## config.mk

```make
export PLATFORM = asap7
export DESIGN_NAME = instr_fetch_unit_flat
export DESIGN_NICKNAME = d
export VERILOG_FILES = /design/src/rtl/instr_fetch_unit_if.sv /design/src/rtl/instr_fetch_unit.sv /design/src/flat_wrapper.sv
export SDC_FILE = /design/constraint.sdc
export NUM_CORES = 1
export LEC_CHECK = 0
export ABC_AREA = 1
export CAP_MARGIN = 20
export CORE_ASPECT_RATIO = 0.5
export CORE_MARGIN = 3
export CORE_UTILIZATION = 65
export CORNER = WC
export DETAILED_ROUTE_END_ITERATION = 6
export DONT_BUFFER_PORTS = 1
export GPL_TIMING_DRIVEN = 1
export MAX_ROUTING_LAYER = M5
export PLACE_DENSITY_LB_ADDON = 0.05
export SLEW_MARGIN = 20
export SYNTH_ARGS = -nofsm -noshare
export SYNTH_HDL_FRONTEND = slang
export SYNTH_SLANG_ARGS = --single-unit
```

## constraint.sdc

```tcl
# times in ps, capacitances in fF
create_clock -name clk -period 1350 [get_ports clk]
set_input_delay 67.5 -clock clk [delete_from_list [all_inputs] [get_ports clk]]
set_output_delay 67.5 -clock clk [all_outputs]
set_load 5 [all_outputs]
```

## src/rtl/instr_fetch_unit_if.sv

```systemverilog
// rtl/instr_fetch_unit_if.sv - instruction memory and fetch/decode handshake bundle
//
// Purpose: groups the instruction-memory request/grant/response signals and the
// fetch-to-decode (IF/ID) signals so they travel as one port.
// Signals:
//   imem_req, imem_addr[31:0]           fetch request and word-aligned byte address
//   imem_gnt                            memory accepts the request this cycle
//   imem_rvalid, imem_rdata[31:0]       read response
//   ifid_valid, ifid_ready              head-of-buffer handshake with decode
//   ifid_instr, ifid_opcode, ifid_pc,
//   ifid_pc4                            head instruction, its opcode, PC and PC+4
// Modports: master = fetch unit side, slave = memory/decode side.

interface instr_fetch_unit_if;
   logic        imem_req;
   logic [31:0] imem_addr;
   logic        imem_gnt;
   logic        imem_rvalid;
   logic [31:0] imem_rdata;
   logic        ifid_valid;
   logic        ifid_ready;
   logic [31:0] ifid_instr;
   logic [5:0]  ifid_opcode;
   logic [31:0] ifid_pc;
   logic [31:0] ifid_pc4;

   modport master (
      output imem_req, imem_addr,
      input  imem_gnt, imem_rvalid, imem_rdata,
      output ifid_valid, ifid_instr, ifid_opcode, ifid_pc, ifid_pc4,
      input  ifid_ready
   );

   modport slave (
      input  imem_req, imem_addr,
      output imem_gnt, imem_rvalid, imem_rdata,
      input  ifid_valid, ifid_instr, ifid_opcode, ifid_pc, ifid_pc4,
      output ifid_ready
   );
endinterface

```

## src/rtl/instr_fetch_unit.sv

```systemverilog
// rtl/instr_fetch_unit.sv - MIPS instruction fetch unit with PC, memory handshake and buffer
//
// Purpose: owns the PC, issues one request at a time to instruction memory,
// queues returned words in a small FIFO whose head feeds decode, and handles
// branch redirects (flush, retarget, discard of in-flight responses).
// Ports:
//   clk            system clock, rising edge
//   rst            synchronous active-high reset
//   bus            instr_fetch_unit_if.master (imem_* and ifid_* signals)
//   branch_taken   redirect pulse from execute
//   branch_target  redirect address, bits [1:0] forced to zero

module instr_fetch_unit #(
   parameter logic [31:0] RESET_PC  = 32'h0000_0000,
   parameter int          BUF_DEPTH = 2
) (
   input  logic                      clk,
   input  logic                      rst,
   instr_fetch_unit_if.master        bus,
   input  logic                      branch_taken,
   input  logic [31:0]               branch_target
);
   localparam int AW = $clog2(BUF_DEPTH);

   typedef enum logic [1:0] {IDLE, REQ, WAIT} state_t;

   state_t        state, state_next;
   logic [31:0]   pc, pc_next;
   logic [31:0]   req_addr;
   logic          outstanding, outstanding_next;
   logic          drop, drop_next;
   logic [AW:0]   count, count_next;
   logic [AW-1:0] head, tail;
   logic [31:0]   fifo_instr [BUF_DEPTH];
   logic [31:0]   fifo_pc    [BUF_DEPTH];

   logic          resp, push, pop;
   logic [31:0]   target;

   assign target = branch_target & ~32'h3;

   // A response only counts while a request is in flight; anything else
   // (e.g. one arriving after reset) is ignored.
   assign resp = bus.imem_rvalid & outstanding;
   assign push = resp & ~drop & ~branch_taken;
   assign pop  = (count != '0) & bus.ifid_ready & ~branch_taken;

   always_comb begin
      state_next       = state;
      pc_next          = pc;
      outstanding_next = outstanding;
      drop_next        = drop;
      count_next       = branch_taken ? '0
                       : count + (AW+1)'(push) - (AW+1)'(pop);

      if (branch_taken)
         pc_next = target;

      case (state)
         IDLE: begin
            if (branch_taken ||
                (count + (AW+1)'(outstanding)) < (AW+1)'(BUF_DEPTH))
               state_next = REQ;
         end
         REQ: begin
            if (bus.imem_gnt) begin
               if (!branch_taken)
                  pc_next = pc + 32'd4;
               outstanding_next = 1'b1;
               // Granted in the same cycle as a redirect: the word belongs
               // to the old path, so mark it for discard.
               drop_next        = branch_taken;
               state_next       = WAIT;
            end
         end
         WAIT: begin
            if (resp) begin
               outstanding_next = 1'b0;
               drop_next        = 1'b0;
               state_next       = (count_next < (AW+1)'(BUF_DEPTH)) ? REQ : IDLE;
            end else if (branch_taken) begin
               drop_next = 1'b1;
            end
         end
         default: state_next = IDLE;
      endcase
   end

   always_ff @(posedge clk) begin
      if (rst) begin
         state       <= IDLE;
         pc          <= RESET_PC;
         req_addr    <= RESET_PC;
         outstanding <= 1'b0;
         drop        <= 1'b0;
         count       <= '0;
         head        <= '0;
         tail        <= '0;
      end else begin
         state       <= state_next;
         pc          <= pc_next;
         outstanding <= outstanding_next;
         drop        <= drop_next;
         count       <= count_next;
         if (state == REQ && bus.imem_gnt)
            req_addr <= pc;
         if (branch_taken) begin
            head <= '0;
            tail <= '0;
         end else begin
            head <= head + AW'(pop);
            tail <= tail + AW'(push);
         end
      end
   end

   always_ff @(posedge clk) begin
      if (push) begin
         fifo_instr[tail] <= bus.imem_rdata;
         fifo_pc[tail]    <= req_addr;
      end
   end

   assign bus.imem_req    = (state == REQ);
   assign bus.imem_addr   = pc;
   assign bus.ifid_valid  = (count != '0);
   assign bus.ifid_instr  = bus.ifid_valid ? fifo_instr[head] : 32'h0;
   assign bus.ifid_pc     = bus.ifid_valid ? fifo_pc[head]    : 32'h0;
   assign bus.ifid_pc4    = bus.ifid_pc + 32'd4;
   assign bus.ifid_opcode = bus.ifid_instr[31:26];
endmodule
```

## src/flat_wrapper.sv

```systemverilog
// flat-port wrapper written by rule: the top's interface ports become plain ports
module instr_fetch_unit_flat 
#(
   parameter logic [31:0] RESET_PC  = 32'h0000_0000,
   parameter int          BUF_DEPTH = 2
)
  (clk, rst, branch_taken, branch_target, bus_imem_req, bus_imem_addr, bus_imem_gnt, bus_imem_rvalid, bus_imem_rdata, bus_ifid_valid, bus_ifid_instr, bus_ifid_opcode, bus_ifid_pc, bus_ifid_pc4, bus_ifid_ready);
  instr_fetch_unit_if bus_i ();
  input  logic clk;
  input  logic rst;
  input  logic branch_taken;
  input  logic [31:0] branch_target;
  output wire logic [$bits(bus_i.imem_req)-1:0] bus_imem_req;
  output wire logic [$bits(bus_i.imem_addr)-1:0] bus_imem_addr;
  input wire logic [$bits(bus_i.imem_gnt)-1:0] bus_imem_gnt;
  input wire logic [$bits(bus_i.imem_rvalid)-1:0] bus_imem_rvalid;
  input wire logic [$bits(bus_i.imem_rdata)-1:0] bus_imem_rdata;
  output wire logic [$bits(bus_i.ifid_valid)-1:0] bus_ifid_valid;
  output wire logic [$bits(bus_i.ifid_instr)-1:0] bus_ifid_instr;
  output wire logic [$bits(bus_i.ifid_opcode)-1:0] bus_ifid_opcode;
  output wire logic [$bits(bus_i.ifid_pc)-1:0] bus_ifid_pc;
  output wire logic [$bits(bus_i.ifid_pc4)-1:0] bus_ifid_pc4;
  input wire logic [$bits(bus_i.ifid_ready)-1:0] bus_ifid_ready;
  assign bus_imem_req = bus_i.imem_req;
  assign bus_imem_addr = bus_i.imem_addr;
  assign bus_i.imem_gnt = bus_imem_gnt;
  assign bus_i.imem_rvalid = bus_imem_rvalid;
  assign bus_i.imem_rdata = bus_imem_rdata;
  assign bus_ifid_valid = bus_i.ifid_valid;
  assign bus_ifid_instr = bus_i.ifid_instr;
  assign bus_ifid_opcode = bus_i.ifid_opcode;
  assign bus_ifid_pc = bus_i.ifid_pc;
  assign bus_ifid_pc4 = bus_i.ifid_pc4;
  assign bus_i.ifid_ready = bus_ifid_ready;
  instr_fetch_unit #(.RESET_PC(RESET_PC), .BUF_DEPTH(BUF_DEPTH)) u_core (.clk(clk), .rst(rst), .bus(bus_i), .branch_taken(branch_taken), .branch_target(branch_target));
endmodule
```

# After elaboration in Yosys (flattened, before gate mapping)
# Memory sizes are Yosys's and may differ from the RTL's. A register that Yosys moved wholly into a read port is not among the register bits.
# Index checks and enable logic that the tools add are counted.
[totals]
inputBits = 70
word_cells = 64
mem_count = 2
output_inout_bits = 136
romBits = 0
ff_bits = 72
ramBits = 128
latchBits = 0
[mem_list]
columns = ["memory", "depth", "width", "rd", "rd_clocked_by_memory_dff", "write_ports", "line", "source"]
rows = [
  ["u_core.fifo_instr", 2, 32, 1, 1, 1, "instr_fetch_unit.sv:34", "logic [31:0] fifo_instr [BUF_DEPTH];"],
  ["u_core.fifo_pc", 2, 32, 1, 1, 1, "instr_fetch_unit.sv:35", "logic [31:0] fifo_pc [BUF_DEPTH];"],
]
[op_classes]
n_shift = 0
div_mod_pow = 0
mul = 0
addsub = 7
n_mux = 23
eq_ne = 6
order_cmp = 2
n_reduce_logical = 9
bitwise = 7
[ops]
columns = ["op", "count"]
rows = [
  ["two-way mux 32 bit", 6],
  ["adder 32 x 3 -> 32 bit (second input constant)", 2],
  ["two-way mux 1 bit", 10],
  ["AND reduction 3 bit", 3],
  ["two-way mux 2 bit", 4],
  ["inequality test 2 x 1 -> 1 bit (second input constant)", 3],
  ["one-hot mux 2 bit (3 select lines)", 1],
  ["bitwise AND 1 bit", 5],
  ["adder 2 x 1 -> 2 bit", 2],
  ["< comparator 2 bit (second input constant)", 2],
  ["one-hot mux 1 bit (2 select lines)", 2],
  ["nonzero test 2 bit", 2],
  ["inequality test 3 x 2 -> 1 bit (second input constant)", 1],
  ["adder 1 bit", 2],
  ["== test 2 x 1 -> 1 bit (second input constant)", 1],
  ["== test 2 bit (second input constant)", 1],
  ["logical NOT 2 bit", 1],
  ["inverter 1 bit", 2],
  ["OR reduction 2 bit", 1],
  ["subtractor 2 x 1 -> 2 bit", 1],
  ["logical AND 1 bit", 1],
  ["logical OR 1 bit", 1],
]

# Longest topological paths before layout
# Gate-level depths: netlist of the first run.
[depth]
depth_word = 10
depth_mapped = 13
depth_no_buf = 11

# Worst setup path before layout of the first run
# No wires, ideal clock.
[synth_timing]
path_type = "register to output"
from = "reg u_core.count[0]"
to = "out bus_ifid_opcode[0]"
arrival_ps = 495.8
t_required_ps = 1282.5
slack_ps = 786.7
path_buffers = 4
stages_incl_launch_ff = 8
path_cell_list = "DFFHQNx1 -> NAND2x1 -> BUFx4f -> BUFx2 -> BUFx2 -> OA21x2 -> OA21x2 -> BUFx2"
[synth_between]
elab_chain_cells = 2
[synth_rtl]
columns = ["element", "line", "source"]
rows = [
  ["start: declaration", "instr_fetch_unit.sv:32", "logic [AW:0] count, count_next;"],
  ["start signal: assignment", "instr_fetch_unit.sv:104", "count <= count_next;"],
  ["nonzero test 2 bit", "instr_fetch_unit.sv:126", "assign bus.ifid_valid = (count != '0);"],
  ["named net bus_ifid_valid", "flat_wrapper.sv:18", "output wire logic [$bits(bus_i.ifid_valid)-1:0] bus_ifid_valid;"],
  ["two-way mux 32 bit", "instr_fetch_unit.sv:127", "assign bus.ifid_instr = bus.ifid_valid ? fifo_instr[head] : 32'h0;"],
  ["end: declaration", "flat_wrapper.sv:20", "output wire logic [$bits(bus_i.ifid_opcode)-1:0] bus_ifid_opcode;"],
]
# The timed path passes the listed nets, and every way through them passes these cells.

==> out/qor.yml, run 1 <==
status: "finished, final reports clean"
synth_area_leaders: "DFFHQNx1 (36%), NOR2x1 (10%), OA21x2 (8.8%)"
top_usage_layer: "M2"
hold_path_class: "in2reg"
finalCritPeriodShare: 0.628
critPathLaunchType: "flip-flop"
min_period_ps: 848
p_leak_nw: 2160
grtUsagem3: 0.181
tritoncts: "built"
intPower_mw: 0.284
r2r-start: "u_core.outstanding"
m2_usage: 0.187
cp_slowest_cell: "DFFHQNx3"
ir_drop_mv: 1.36
drc: 0
setup_viol: 0
avgSynthCellArea_um2: 0.116
synth_top_area_frac: 0.362
synth_top_cell_by_area: "DFFHQNx1"
die_w_um: 28.3
tightest_slew_ps: 240
drive_above_1_share: 0.240
fin_setup_tns_ps: 0
wl_mm: 3.69
crit_family: "simple AND/OR/NAND/NOR gates"
diodes: 0
comb_power_share: 0.156
cp_max_fo: 63
grt_util_all_layers: 0.117
num_vias: 11200
max_freq_mhz: 1180
post_drt_wl_per_cell_um: 2.45
place_congestion: 0.585
grt.overflow.total: 0
cp.required_ps: 1283
grt_max_degree: 64
whs_endpoint: "u_core.bus.imem_addr[31]"
hpwl_mm: 2.69
rsz0062_at_grt: "no"
p_per_area_mw_per_mm2: 2250
dp_cells: 1390
hold_start: "branch_target[31]"
clockBufferDepth: 2
cts_root_buf: "BUFx8"
first_global_vias: 10100
coreArea_um2: 240
cpMostUsedCell: "NOR2x1"
swShare: 0.262
num-fill-cells: 1245
critical-path-max-stage-delay_ps: 117
whs_path_depth: 5
drv_slew: 0
grt_pass1_wl_mm: 5.55
ios: 206
reg2reg_to: "u_core.fifo_instr[0][10]"
holdWs_ps: 3.42
start_util: 0.672
reg2regPathDepth: 7
maxSlewHeadroom: 0.250
synth_area_um2: 161
ant_nets: 0
syn-instance-count: 1390
synth_cell_types: 34
clkPwrFrac: 0.374
drt-initial-drc-count: 248
p_seq_frac: 0.469
skew_ps: 11.2
rows: 40
h-tree-depth: 4
crit_type: "reg2out"
cts.clk_slew.worst_paths_ps: 22
fin_cells: 1509
vias_per_cell: 7.39
use_m4: 0.0348
numPortBuffers: 0
clock_latency_ps: 118
p_switching_mw: 0.101
crit_chain: "BUFx5, NOR2x1, OAI21x1, NOR3x1, NAND2x2, NOR3x2, AOI21x1, NOR2x1"
syn_nets: 1460
postCtsSetupBuffers: 0
syn2layout_area_growth_pct: 7.03
ys_ff_latch: 200
die_y_um: 17.1
layout.nets: 1486
numClockSinks: 200
maxCapViolations: 0
dr.pass1.iters: 4
cts_made_buffers: 17
hold_violations: 0
r2r_slack_ps: 641
worstPathArrival_ps: 780
cts_resized: 0
path_buf_inv: 1
setup.worst_path.end_class: "output port"
dieArea_um2: 484
synth_seq_area_share: 0.362
synth_warnings: 1
path_depth: 8
-- worst min-delay path, cell delays in order --
cell and delay, ps:
NOR2x1 11, AO21x1 23, OAI21x1 12, NAND2x1 14, NOR2x1 13
-- synthesized netlist by cell type (all sizes together) --
cell type	number
AO22	2
NAND2	164
DFFHQN	200
OA211	2
NOR2	194
OAI21	20
AND2	32
OR3	16
OR2	3
AND4	3
AND3	25
BUF	89
NOR3	7
INV	231
AOI21	66
AO21	153
XOR2	19
OR4	1
AO32	7
AOI22	2
XNOR2	2
NAND3	13
OA21	139
-- power by group through the flow --
stage          Sequential [mW]  Combinational, mW  Clock (mW)
2_1_floorplan            0.185             0.0535           0
3_3_place_gp             0.186             0.0547           0
3_5_place_dp             0.186             0.0556           0
4_1_cts                  0.182             0.0604       0.146
5_1_grt                  0.183             0.0640       0.150
6_report                 0.182             0.0606       0.145
-- metal layers --
layer	vias up	wire length, um
M1	4390	-
M2	5951	1320
M3	649	1760
M4	169	401
M5	0	209
M6	0	0
M7	-	0
-- per-stage QoR --
step / instance area (um2) / setup slack (ps) / utilization / power [mW]
after floorplan: 161 / 787 / - / 0.238
after global placement: 157 / 617 / 0.654 / 0.241
after detailed placement: 157 / 617 / 0.654 / 0.242
after CTS: 171 / 492 / 0.714 / 0.388
after global routing: 172 / 464 / 0.719 / 0.397
final: 172 / 502 / 0.719 / 0.387
-- logic make-up after synthesis --
group	share of synthesized area
AND/OR/NAND/NOR	0.263
AO/OA/AOI/OAI	0.244
buffers and inverters	0.110
flip-flops	0.362
XOR/XNOR	0.0211
-- cell type report --
class	count	area, um2	area share
repair buffers	96	7.81	0.0454
clock buffers	21	6.50	0.0377
well taps	80	2.33	0.0135
flip-flops and latches	200	58.3	0.339
inverters	231	10.3	0.0596
clock inverters	11	2.00	0.0116
multi-input cells	870	85.0	0.493
-- worst max path at each step --
stage	from	endpoint	slack, ps
after floorplan	u_core.count[0]	bus_ifid_opcode[0]	787
after global placement	u_core.head	bus_ifid_pc4[29]	617
after detailed placement	u_core.head	bus_ifid_pc4[29]	617
after CTS	u_core.head	bus_ifid_pc4[29]	492
after global routing	u_core.head	bus_ifid_pc4[29]	464
final	u_core.head	bus_ifid_pc4[29]	502
-- state kept, by name, indices dropped and copies added (netlist names) --
| name | flops |
|---|---|
| u_core.bus.imem_addr | 32 |
| u_core.count | 2 |
| u_core.drop | 1 |
| u_core.fifo_instr | 64 |
| u_core.fifo_pc | 64 |
| u_core.head | 1 |
| u_core.outstanding | 1 |
| u_core.req_addr | 32 |
| u_core.state | 2 |
| u_core.tail | 1 |
-- cell usage in the layout (no fill, tap or decap), types with 3 or more instances in the layout --
cell,count
AND2x2,31
AND3x1,25
AND4x1,3
AO21x1,153
AO32x1,7
AOI21x1,66
BUFx16f,17
BUFx2,86
BUFx3,3
BUFx5,3
CKINVDCx5p33,3
DFFHQNx1,199
INVx1,224
INVx2,5
INVx3,3
INVx5,4
NAND2x1,158
NAND2x2,6
NAND3x1,13
NOR2x1,189
NOR2x2,5
NOR3x1,6
OA21x2,139
OAI21x1,20
OR2x2,3
OR3x1,16
XOR2x2,17
-- repair_timing --
item | CTS | global route
hold buffers | 80 | 3
endpoints found under the hold margin | 113 | 3
setup endpoints to repair | 0 | 0
Note: power is estimated with default switching activity, not from simulation.
==> inputs of run 2 (changes only) <==
--- a/config.mk
+++ b/config.mk
@@ -9,7 +9,7 @@
 export CAP_MARGIN = 20
 export CORE_ASPECT_RATIO = 0.5
 export CORE_MARGIN = 3
-export CORE_UTILIZATION = 65
+export CORE_UTILIZATION = 64
 export CORNER = WC
 export DETAILED_ROUTE_END_ITERATION = 6
 export DONT_BUFFER_PORTS = 1
==> constraint.sdc (replaced) <==
# times in ps, capacitances in fF
create_clock -name clk -period 854 [get_ports clk]
set_input_delay 42.7 -clock clk [delete_from_list [all_inputs] [get_ports clk]]
set_output_delay 42.7 -clock clk [all_outputs]
set_load 5 [all_outputs]
==> out/qor.yml, run 2 (synthesis results as in run 1) <==
min_period_ps: 806
postCtsSetupBuffers: 0
mostFrequentLayoutCells: "INVx1 (224), DFFHQNx1 (199), NOR2x1 (189)"
drive_above_1_share: 0.270
cp_max_fo: 68
first_global_vias: 10400
num_vias: 11400
coreArea_um2: 241
hold_violations: 0
multiInputGateArea_um2: 85.0
p_switching_mw: 0.159
wl_mm: 3.74
clock_latency_ps: 116
r2r_slack_ps: 193
path_buf_inv: 2
crit_family: "simple AND/OR/NAND/NOR gates"
syn2layout_area_growth_pct: 8.80
cts.clk_slew.worst_paths_ps: 22
grtUsagem3: 0.182
status: "finished, final reports clean"
crit_chain: "BUFx5, NAND2x1, AOI21x1, NAND2x1, NOR2x1, NAND2x2, NOR2x2, NAND3x1, INVx1, NOR2x1"
clockBufferDepth: 2
worstPathArrival_ps: 763
finalCritPeriodShare: 0.943
final_common_cell: "INVx1"
dieArea_um2: 489
ir_drop_mv: 1.67
cp_slowest_cell: "DFFHQNx3"
r2r-start: "u_core.state[1]"
swShare: 0.264
holdWs_ps: 5.21
rsz0062_at_grt: "no"
tritoncts: "built"
hpwl_mm: 2.72
dr.pass1.iters: 4
cts_root_buf: "BUFx8"
hold_path_class: "in2reg"
drc: 0
cp.required_ps: 811
layout_setup_ws_ps: 48.4
ant_nets: 0
m2_usage: 0.187
p_seq_frac: 0.479
critical-path-max-stage-delay_ps: 118
p_total_mw: 0.600
reg2regPathDepth: 9
grt.overflow.total: 0
fin_setup_tns_ps: 0
hold_start: "bus_imem_gnt"
intPower_mw: 0.439
ios: 206
setup.worst_path.end_class: "output port"
numPortBuffers: 0
crit_type: "reg2out"
numClockSinks: 200
largest_registers: "u_core.fifo_instr (64), u_core.fifo_pc (64)"
layout.area.seq_um2: 58.3
maxSlewHeadroom: 0.125
use_m4: 0.0394
dp_slack_ps: 178
setup_viol: 0
grt_max_degree: 89
comb_power_share: 0.165
diodes: 0
num-fill-cells: 1284
whs_endpoint: "u_core.bus.imem_addr[24]"
clkPwrFrac: 0.356
cts_made_buffers: 17
maxCapViolations: 0
p_leak_nw: 2190
p_per_area_mw_per_mm2: 3430
post_drt_wl_per_cell_um: 2.39
place_congestion: 0.584
tightest_slew_ps: 280
start_util: 0.667
vias_per_cell: 7.25
critPathLaunchType: "flip-flop"
skew_ps: 10.1
die_y_um: 17.2
grt_pass1_wl_mm: 5.66
top_usage_layer: "M2"
layout.nets: 1545
h-tree-depth: 4
die_w_um: 28.4
dpl_cell_area_um2: 157
whs_path_depth: 5
reg2reg_to: "u_core.bus.imem_addr[2]"
design_area_um2: 175
drt-initial-drc-count: 279
drv_slew: 0
max_freq_mhz: 1240
grt_util_all_layers: 0.118
rows: 40
-- run 2: changes by cell type in the layout (fill, tap and decap cells not counted), moves of 2 or more --
cell and change:
BUFx10 -2, BUFx2 +63, BUFx3 -2, BUFx5 +2
CKINVDCx5p33 -3, INVx3 +3
-- run 2: timing repair --
action	4_1_cts	5_1_grt
endpoints found under the hold margin	119	0
setup endpoints to repair	0	0
hold buffers	144	0
-- run 2: worst max-delay path by stage --
stage	start	end	slack, ps	cells past startpoint
4_1_cts	u_core.head	bus_ifid_pc4[22]	53	10
6_report	u_core.head	bus_ifid_pc4[30]	48	10
5_1_grt	u_core.head	bus_ifid_pc4[22]	27	10
3_5_place_dp	u_core.head	bus_ifid_pc4[22]	178	10
3_3_place_gp	u_core.head	bus_ifid_pc4[22]	181	10
2_1_floorplan	u_core.count[0]	bus_ifid_opcode[0]	316	7
-- run 2: cell type report --
cell class                 count  share of cell area
multi-input combinational    870               0.485
sequential                   200               0.333
timing repair buffer         155              0.0667
inverter                     231              0.0586
clock buffer                  21              0.0343
tap                           80              0.0133
clock inverter                11             0.00849
-- run 2: worst min-delay path, cell delays in order --
cell	delay [ps]
BUFx2	19
BUFx2	31
OAI21x1	15
NOR2x1	18
AOI21x1	14
-- run 2: per-layer routing --
layer	share of wire	wire, um
M7	0	0
M6	0	0
M5	0.056	211
M4	0.11	402
M3	0.48	1790
M2	0.36	1340
-- run 2: per-stage QoR --
stage / utilization / std cells
after floorplan: - / 1390
after global placement: 0.651 / 1392
after detailed placement: 0.651 / 1392
after CTS: 0.725 / 1568
after global routing: 0.725 / 1568
final: 0.725 / 1568
-- run 2: power by group through the flow --
stage	Sequential [mW]	Combinational, mW	Clock, mW
after floorplan	0.292	0.0837	0
after global placement	0.294	0.0858	0
after detailed placement	0.294	0.0874	0
after CTS	0.287	0.0989	0.215
after global routing	0.289	0.104	0.222
final	0.287	0.0992	0.214
==> inputs of run 3 (changes only) <==
--- a/config.mk
+++ b/config.mk
@@ -5,7 +5,6 @@
 export SDC_FILE = /design/constraint.sdc
 export NUM_CORES = 1
 export LEC_CHECK = 0
-export ABC_AREA = 1
 export CAP_MARGIN = 20
 export CORE_ASPECT_RATIO = 0.5
 export CORE_MARGIN = 3
==> out/qor.yml, run 3 <==
status: "finished, final reports clean"
grt_max_degree: 65
layout.area.seq_um2: 58.4
place_congestion: 0.602
avgSynthCellArea_um2: 0.123
p_switching_mw: 0.171
critPathLaunchType: "flip-flop"
r2r_slack_ps: 251
max_freq_mhz: 1220
synth_cell_types: 34
clockBufferDepth: 2
dpl_cell_area_um2: 138
setup.worst_path.end_class: "output port"
cts_made_buffers: 17
reg2reg_to: "u_core.bus.imem_addr[14]"
comb_power_share: 0.186
rows: 39
cts.clk_slew.worst_paths_ps: 21
post_drt_wl_per_cell_um: 2.52
synth_area_um2: 150
wl_m4_um: 411
postCtsSetupBuffers: 0
hold_start: "branch_target[8]"
m2_length_mm: 1.27
ant_nets: 0
num_vias: 10300
numPortBuffers: 0
holdWs_ps: 5.10
p_per_area_mw_per_mm2: 4370
maxCapViolations: 0
ios: 206
dieArea_um2: 465
maxSlewHeadroom: 0.280
swShare: 0.240
synth_common_cells: "DFFHQNx1 (200), BUFx2 (163), NAND2x1 (143)"
crit_family: "simple AND/OR/NAND/NOR gates"
synth_warnings: 1
cp_slowest_cell: "DFFHQNx3"
grt_util_all_layers: 0.111
critical-path-max-stage-delay_ps: 162
numClockSinks: 200
syn2layout_area_growth_pct: 8.38
r2r-start: "u_core.state[1]"
cp_max_fo: 50
tritoncts: "built"
ir_drop_mv: 3.29
crit_chain: "BUFx3, NAND2x1, OA211x2, AND4x1, AND3x1, AND4x1, XOR2x1"
whs_endpoint: "u_core.bus.imem_addr[8]"
clkPwrFrac: 0.367
first_global_vias: 9253
cp.required_ps: 811
whs_path_depth: 3
intPower_mw: 0.538
worstPathArrival_ps: 776
vias_per_cell: 7.61
diodes: 0
skew_ps: 10.1
reg2regPathDepth: 9
hpwl_mm: 2.34
finalCritPeriodShare: 0.959
synth_top_area_frac: 0.389
fin_setup_tns_ps: 0
cts_root_buf: "BUFx8"
syn-instance-count: 1223
synth_seq_area_share: 0.389
yosysMostFrequentCell: "DFFHQNx1"
synth_area_leaders: "DFFHQNx1 (39%), NAND2x1 (8.3%), BUFx2 (7.9%)"
drt-initial-drc-count: 272
p_leak_nw: 2130
p_seq_frac: 0.447
final_common_cell: "BUFx2"
coreArea_um2: 227
path_buf_inv: 1
ys.flop_type: "DFFHQNx1"
drive_above_1_share: 0.412
rsz0062_at_grt: "no"
ys_ff_latch: 200
cpMostUsedCell: "AND4x1"
start_util: 0.659
highest_layer: "M5"
m3WireLength_mm: 1.54
crit_type: "reg2out"
synth_top_cell_by_area: "DFFHQNx1"
setup_viol: 0
layout.nets: 1332
tightest_slew_ps: 230
grt_pass1_wl_mm: 5.11
synthArstFlopShare: 0
dr.pass1.iters: 5
h-tree-depth: 4
min_period_ps: 819
clock_latency_ps: 116
drc: 0
wl_mm: 3.40
mostFrequentLayoutCells: "BUFx2 (200), DFFHQNx1 (198), NAND2x1 (143)"
hold_violations: 0
num-fill-cells: 1110
p_total_mw: 0.711
drv_slew: 0
design_area_um2: 162
grt.overflow.total: 0
hold_path_class: "in2reg"
die_w_um: 27.6
syn_nets: 1293
multiInputGateArea_um2: 70.1
die_y_um: 16.8
largest_registers: "u_core.fifo_instr (64), u_core.fifo_pc (64)"
==> run 3: changes by cell type in the layout (fill, tap and decap cells not counted), moves of 13 or more <==
cell	before	now
XNOR2x2	2	24
OA21x2	139	73
OR3x1	16	53
OR4x1	1	14
AO21x1	153	77
NOR2x1	189	44
INVx1	224	138
BUFx2	149	200
OA211x2	2	98
AOI21x1	66	10
NAND2x1	158	143
AND2x2	31	57
==> run 3: area by class of cell <==
class                           count  area share
Inverter                          138      0.0371
Multi-Input combinational cell    692       0.432
Clock buffer                       29      0.0539
Clock inverter                      3     0.00153
Sequential cell                   200       0.359
Tap cell                           78      0.0140
Timing Repair Buffer              213       0.103
==> run 3: repair_timing <==
action / in CTS / in global routing
hold buffers: 194 / 0
setup endpoints to repair: 5 / 2
resized for setup: 1 / 2
gates cloned: 0 / 0
hold endpoints to repair: 103 / 0
==> run 3: cells by family (layout without fill, tap and decap cells) <==
family | count (synthesis) | in the layout | share of synthesized area
simple gates | 357 | 357 | 0.214
buf+inv | 331 | 383 | 0.143
compound gates | 291 | 291 | 0.206
flops | 200 | 200 | 0.389
xor+xnor | 44 | 44 | 0.0474
==> run 3: worst max-delay path by stage <==
stage / from / end / cells past startpoint
3_3_place_gp: u_core.head / bus_ifid_pc4[31] / 6
4_1_cts: u_core.count[0] / bus_ifid_pc4[31] / 7
3_5_place_dp: u_core.head / bus_ifid_pc4[31] / 6
5_1_grt: u_core.head / bus_ifid_pc4[31] / 7
2_1_floorplan: u_core.count[1] / bus_ifid_pc4[30] / 9
6_report: u_core.head / bus_ifid_pc4[31] / 7
==> run 3: through the flow <==
step                       util  instances  setup WS (ps)
after detailed placement  0.607       1121            111
after global placement    0.606       1119            116
after CTS                 0.709       1347           19.0
final                     0.714       1353           35.0
after global routing      0.714       1353           6.36
after floorplan               -       1223            298
==> run 3: power by group through the flow <==
stage	Sequential, mW	Combinational, mW	Clock [mW]
detailed placement	0.323	0.104	0
floorplan	0.319	0.103	0
global placement	0.323	0.102	0
CTS	0.317	0.131	0.263
global route	0.320	0.140	0.269
finish	0.318	0.132	0.261
==> run 3: per-layer routing <==
metal / vias up / global-route usage
M1: 3991 / -
M2: 5506 / 0.184
M3: 637 / 0.162
M4: 157 / 0.0432
M5: 0 / 0.0282
M6: 0 / -
M7: - / -
==> run 3: tightest hold or removal path: stages <==
cell and delay [ps]:
BUFx2 23, OA211x2 46, BUFx2 29
